File: config.mk
export PLATFORM = ihp-sg13g2
export DESIGN_NAME = rotate_sdram_bridge
export DESIGN_NICKNAME = d
export VERILOG_FILES = /design/src/rtl/rotate_sdram_bridge.sv
export SDC_FILE = /design/constraint.sdc
export NUM_CORES = 1
export LEC_CHECK = 0
export BUFFER_PORTS_ARGS = -buffer_cell sg13g2_buf_2
export CAP_MARGIN = 0
export CORE_MARGIN = 17
export CORE_UTILIZATION = 50
export CTS_BUF_LIST = sg13g2_buf_8
export CTS_CLUSTER_DIAMETER = 60
export DETAILED_ROUTE_END_ITERATION = 8
export PLACE_DENSITY = 0.78
export RECOVER_POWER = 50
export SYNTH_ARGS = -nofsm -noshare
export SYNTH_HDL_FRONTEND = slang
export SYNTH_SLANG_ARGS = --single-unit
File: constraint.sdc
create_clock -name clk_sys -period 1.55 [get_ports clk_sys]
set_input_delay 0.155 -clock clk_sys [delete_from_list [all_inputs] [get_ports clk_sys]]
set_output_delay 0.155 -clock clk_sys [all_outputs]
set_load 0.1 [all_outputs]
File: src/rtl/rotate_sdram_bridge.sv
// Arbiter between the rotation core's 8-word write bursts and row-read bursts onto one SDRAM word port.
// Optional ROTATE_BRIDGE_STATS_EN builds the stat_wr_stall counter; otherwise the port is tied to zero.
module rotate_sdram_bridge #(
  parameter int                    HCNT_WIDTH = 10,
  parameter int                    ADDR_WIDTH = 24,
  parameter logic [ADDR_WIDTH-1:0] BASE_ADDR  = ADDR_WIDTH'(24'h200000)
) (
  input  logic                  clk_sys,
  input  logic                  reset,
  input  logic                  vidin_req,
  input  logic [1:0]            vidin_frame,
  input  logic [HCNT_WIDTH-1:0] vidin_x,
  input  logic [HCNT_WIDTH-1:0] vidin_y,
  input  logic [15:0]           vidin_d,
  output logic                  vidin_ack,
  input  logic                  vidout_req,
  input  logic [1:0]            vidout_frame,
  input  logic [HCNT_WIDTH-1:0] vidout_x,
  input  logic [HCNT_WIDTH-1:0] vidout_y,
  output logic [15:0]           vidout_d,
  output logic                  vidout_ack,
  output logic                  mem_req,
  output logic                  mem_we,
  output logic [ADDR_WIDTH-1:0] mem_addr,
  output logic [15:0]           mem_wdata,
  input  logic                  mem_ack,
  input  logic [15:0]           mem_rdata,
  output logic [15:0]           stat_wr_stall
);

  typedef enum logic [1:0] {IDLE = 2'd0, WR_ISSUE = 2'd1, WR_GAP = 2'd2, RD_ISSUE = 2'd3} state_t;

  state_t                  state, state_nxt;
  logic [2:0]              cnt;
  logic                    gap_q;
  logic [1:0]              rd_frame;
  logic [HCNT_WIDTH-1:0]   rd_y, rd_x0, rd_x;
  logic                    acked, issue_wr, issue_rd, latch_rd, wr_done, rd_done, rd_keep;

  function automatic logic [ADDR_WIDTH-1:0] map_addr(input logic [1:0] f,
                                                     input logic [HCNT_WIDTH-1:0] y,
                                                     input logic [HCNT_WIDTH-1:0] x);
    return BASE_ADDR + ADDR_WIDTH'({f, y, x});
  endfunction

  // mem_ack only counts against a request we actually have outstanding
  assign acked = mem_req & mem_ack;
  assign rd_x  = rd_x0 + HCNT_WIDTH'(cnt);

  always_ff @(posedge clk_sys) begin
    if (reset) state <= IDLE;
    else       state <= state_nxt;
  end

  always_comb begin
    state_nxt = state;
    case (state)
      IDLE:     if (vidin_req)       state_nxt = WR_ISSUE;
                else if (vidout_req) state_nxt = RD_ISSUE;
      WR_ISSUE: if (acked)           state_nxt = WR_GAP;
      WR_GAP:   if (gap_q)           state_nxt = (cnt == 3'd0) ? IDLE : WR_ISSUE;
      RD_ISSUE: if (acked && (cnt == 3'd7 || !vidout_req)) state_nxt = IDLE;
      default:                       state_nxt = IDLE;
    endcase
  end

  always_comb begin
    issue_wr = (state == WR_ISSUE) && !mem_req;
    issue_rd = (state == RD_ISSUE) && !mem_req;
    latch_rd = (state == IDLE) && !vidin_req && vidout_req;
    wr_done  = (state == WR_ISSUE) && acked;
    rd_done  = (state == RD_ISSUE) && acked;
    rd_keep  = rd_done && vidout_req;
  end

  always_ff @(posedge clk_sys) begin
    if (reset) begin
      mem_req    <= 1'b0;
      mem_we     <= 1'b0;
      mem_addr   <= '0;
      mem_wdata  <= '0;
      vidin_ack  <= 1'b0;
      vidout_ack <= 1'b0;
      vidout_d   <= '0;
      cnt        <= '0;
      gap_q      <= 1'b0;
      rd_frame   <= '0;
      rd_y       <= '0;
      rd_x0      <= '0;
    end else begin
      vidin_ack  <= wr_done;
      vidout_ack <= rd_keep;
      // two-cycle gap lets upstream advance and re-register the next word
      gap_q      <= (state == WR_GAP) ? ~gap_q : 1'b0;
      if (latch_rd) begin
        rd_frame <= vidout_frame;
        rd_y     <= vidout_y;
        rd_x0    <= vidout_x;
      end
      // write address is taken per word since a transposed burst walks y
      if (issue_wr) begin
        mem_req   <= 1'b1;
        mem_we    <= 1'b1;
        mem_addr  <= map_addr(vidin_frame, vidin_y, vidin_x);
        mem_wdata <= vidin_d;
      end else if (issue_rd) begin
        mem_req   <= 1'b1;
        mem_we    <= 1'b0;
        mem_addr  <= map_addr(rd_frame, rd_y, rd_x);
      end else if (acked) begin
        mem_req   <= 1'b0;
      end
      if (rd_keep) vidout_d <= mem_rdata;
      if (wr_done || rd_keep) cnt <= cnt + 3'd1;
      else if (rd_done)       cnt <= '0;
    end
  end

`ifdef ROTATE_BRIDGE_STATS_EN
  logic        frame0_q;
  logic [15:0] stall_cnt;

  always_ff @(posedge clk_sys) begin
    if (reset) begin
      frame0_q  <= 1'b0;
      stall_cnt <= '0;
    end else begin
      frame0_q <= vidin_frame[0];
      if (vidin_frame[0] && !frame0_q)
        stall_cnt <= '0;
      else if (vidin_req && state == RD_ISSUE && stall_cnt != 16'hFFFF)
        stall_cnt <= stall_cnt + 16'd1;
    end
  end

  assign stat_wr_stall = stall_cnt;
`else
  assign stat_wr_stall = 16'h0;
`endif

endmodule
==> results.cfg <==
[critical_path]
timing_worst_setup_path_type = register to register
critical_path.max_stage_delay_ps = 340
cp.arrival_ps = 1350
cp_data_required_time_ps = 1640
crit_buf_inv = 2
crit_path_start_kind = register
crit_family = simple AND/OR/NAND/NOR gates
endpoint_kind = register
cpMaxStageDelayCell = nor2b_1
reg2regPathDepth = 5
crit_top_cell = buf_1
path_depth = 5
crit_fanout = 8
crit_chain = nor2b_1 > buf_1 > buf_1 > nor2_1 > nor3_1

[floorplanning]
taps = 0
dieArea_sq_um = 25300
rows = 32
initial_core_util_pct = 51.9
die_w_um = 159
ioPinCount = 157
core_area_sq_um = 15100
die_h_um = 159

[power]
clkPwrFrac_pct = 18.7
pwr-share-comb_pct = 31.7
p_per_area_nw_per_um2 = 749
leakage_nw = 360
internal_power_mw = 4.94
ir_drop_v = 0.0101
switching_share_pct = 33.9
p_total_mw = 7.47
seqPwrFrac_pct = 49.6
p_switching_mw = 2.53

[sta]
finalCriticalPeriod_ps = 1250
fanout_violations = 1
max_slew_margin_pct = 82.0
max_slew.worst_pin.slew_ps = 451
rsz0062_at_grt = no
final.period_utilization_pct = 80.9
setup_viol = 0
fin_skew_ps = 3.57
final_hold_viol_count = 0
tns_ps = 0
slew_violations = 0
fmax_ghz = 0.797

[drt]
ant_nets = 0
drt_iter0_drc = 202
route.vias.total = 3849
wl_per_cell_um = 22.9
drc = 0
wl_metal2_um = 9270
wl_metal4_um = 602
wl_metal3_um = 6930
first_pass_iters = 4
via_per_inst = 5.24
wl_um = 16800

[clock_tree]
path_clk_slew_ps = 30
cts_buffers = 17
cts_resized = 0
post-cts-setup-buffers = 0
cts_hold_buffers = 0
clk_path_buf_depth = 2
h-tree-depth = 4
clk_latency_ps = 230
ctsRootBufferMaster = buf_8
cts_sinks = 87
cts_tree = built

[grt]
grtUsagemetal3_pct = 13.1
grt_overflow = 0
antenna_found_initial = 0
grt_pass1_vias = 3964
top_usage_layer = Metal2
use_metal4_pct = 0.0535
grt_pass1_wl_um = 26000
metal2_usage_pct = 23.9
grt.total_usage_pct = 8.95
grt_max_degree = 17

[finish]
final_common_cell = nand2_1
final_cell_mix = nand2_1 (117), buf_1 (99), dfrbpq_1 (87), tiehi (87), buf_2 (83)
layout-drive-gt1-share_pct = 14.4
fin_nets = 808
diodes = 0
fill_cells = 816
syn2layout_area_growth_pct = 27.4

[synthesis]
synth_seq_cells = 87
avgSynthCellArea_sq_um = 16.4
synth_ff_type = dfrbpq_1
syn_inst = 477
synth.distinct_cells = 36
synthesis.area_sq_um = 7830
yosys_warnings = 1
ys_seq_area_share_pct = 54.5

[min_path]
min_delay_path_depth = 3
hp-class = primary input to register

[job]
drv_cap = 0

[status]
status = finished, violations left
violations = max-fanout violations

[placement]
port_buffers = 139
place_hpwl_um = 14000
place_congestion = 0.547
flip-flops by register name, indices dropped and copies added, names as in the netlist:
signal	count
cnt	3
mem_wdata	16
vidout_d	16
vidout_ack	1
mem_req	1
state	2
gap_q	1
mem_we	1
rd_x0	10
vidin_ack	1
mem_addr	23
rd_frame	2
rd_y	10
synthesized netlist by cell type (3+ instances only):
| cell | number | area, sq um |
|---|---|---|
| nor2b_1 | 8 | 72.6 |
| buf_1 | 33 | 240 |
| nor2_1 | 35 | 254 |
| a21oi_1 | 72 | 653 |
| o21ai_1 | 14 | 127 |
| nor4_1 | 3 | 32.7 |
| nand2_1 | 117 | 849 |
| dfrbpq_1 | 87 | 4260 |
| nand2b_1 | 4 | 36.3 |
| or2_1 | 3 | 27.2 |
| and2_1 | 3 | 27.2 |
| nand4_1 | 6 | 65.3 |
| nand3_1 | 7 | 63.5 |
| mux2_1 | 14 | 254 |
| buf_8 | 5 | 118 |
| buf_2 | 11 | 99.8 |
| and3_1 | 8 | 102 |
| buf_4 | 4 | 58.1 |
| a21o_1 | 3 | 38.1 |
| xor2_1 | 4 | 58.1 |
| nor3_1 | 16 | 145 |
routing by layer:
| metal | vias to the layer above | part of all wire, % |
|---|---|---|
| Metal5 | - | 0 |
| Metal2 | 1702 | 55 |
| Metal1 | 2050 | - |
| Metal3 | 97 | 41 |
| Metal4 | 0 | 3.6 |
layout make-up:
class	count	area (sq um)	area share, %
inverters	2	12.7	0.127
repair buffers	182	1470	14.8
tie cells	104	755	7.57
clock inverters	9	49.0	0.491
flip-flops and latches	87	4260	42.7
multi-input cells	333	3020	30.3
clock buffers	17	401	4.02
logic make-up after synthesis:
kind of cell / after synthesis / synth area share (%)
AND/OR/NAND/NOR: 220 / 23.2
AO/OA/AOI/OAI: 93 / 11.1
flip-flops: 87 / 54.5
buffers and inverters: 55 / 6.75
multiplexers: 14 / 3.25
XOR/XNOR: 6 / 1.11
other: 2 / 0.185
power groups by stage:
stage | registers [mW] | logic, mW | clock network (mW)
2_1_floorplan | 4.66 | 1.01 | 0
3_3_place_gp | 3.73 | 2.39 | 0
3_5_place_dp | 3.74 | 2.43 | 0
4_1_cts | 3.71 | 2.44 | 1.43
5_1_grt | 3.74 | 2.53 | 1.52
6_report | 3.71 | 2.37 | 1.40
worst register-to-register path: cells and delay by family, from the launching register on:
| kind | cells | stage delay, ps |
|---|---|---|
| buffers and inverters | 2 | 390 |
| flip-flops | 1 | 210 |
| AND/OR/NAND/NOR | 3 | 520 |
metrics by stage:
stage / cells / util [%] / setup slack (ps) / cell area (sq um) / hold WS, ps
floorplan: 579 / - / 236 / 8570 / 235
global placement: 708 / 63.8 / 344 / 9630 / 247
detailed placement: 708 / 63.8 / 299 / 9630 / 261
CTS: 734 / 66.8 / 304 / 10100 / 83.0
global route: 734 / 66.1 / 149 / 9970 / 81.3
finish: 734 / 66.1 / 296 / 9970 / 98.0
final timing paths:
check	from	to	slack, ps
worst min-delay path	vidin_d[13]	mem_wdata[13]	100
worst max register to register	state[0]	mem_addr[18]	300
worst max-delay path	state[0]	mem_addr[18]	300
worst min register to register	gap_q	gap_q	270
Note: power is estimated with default switching activity, not from simulation.
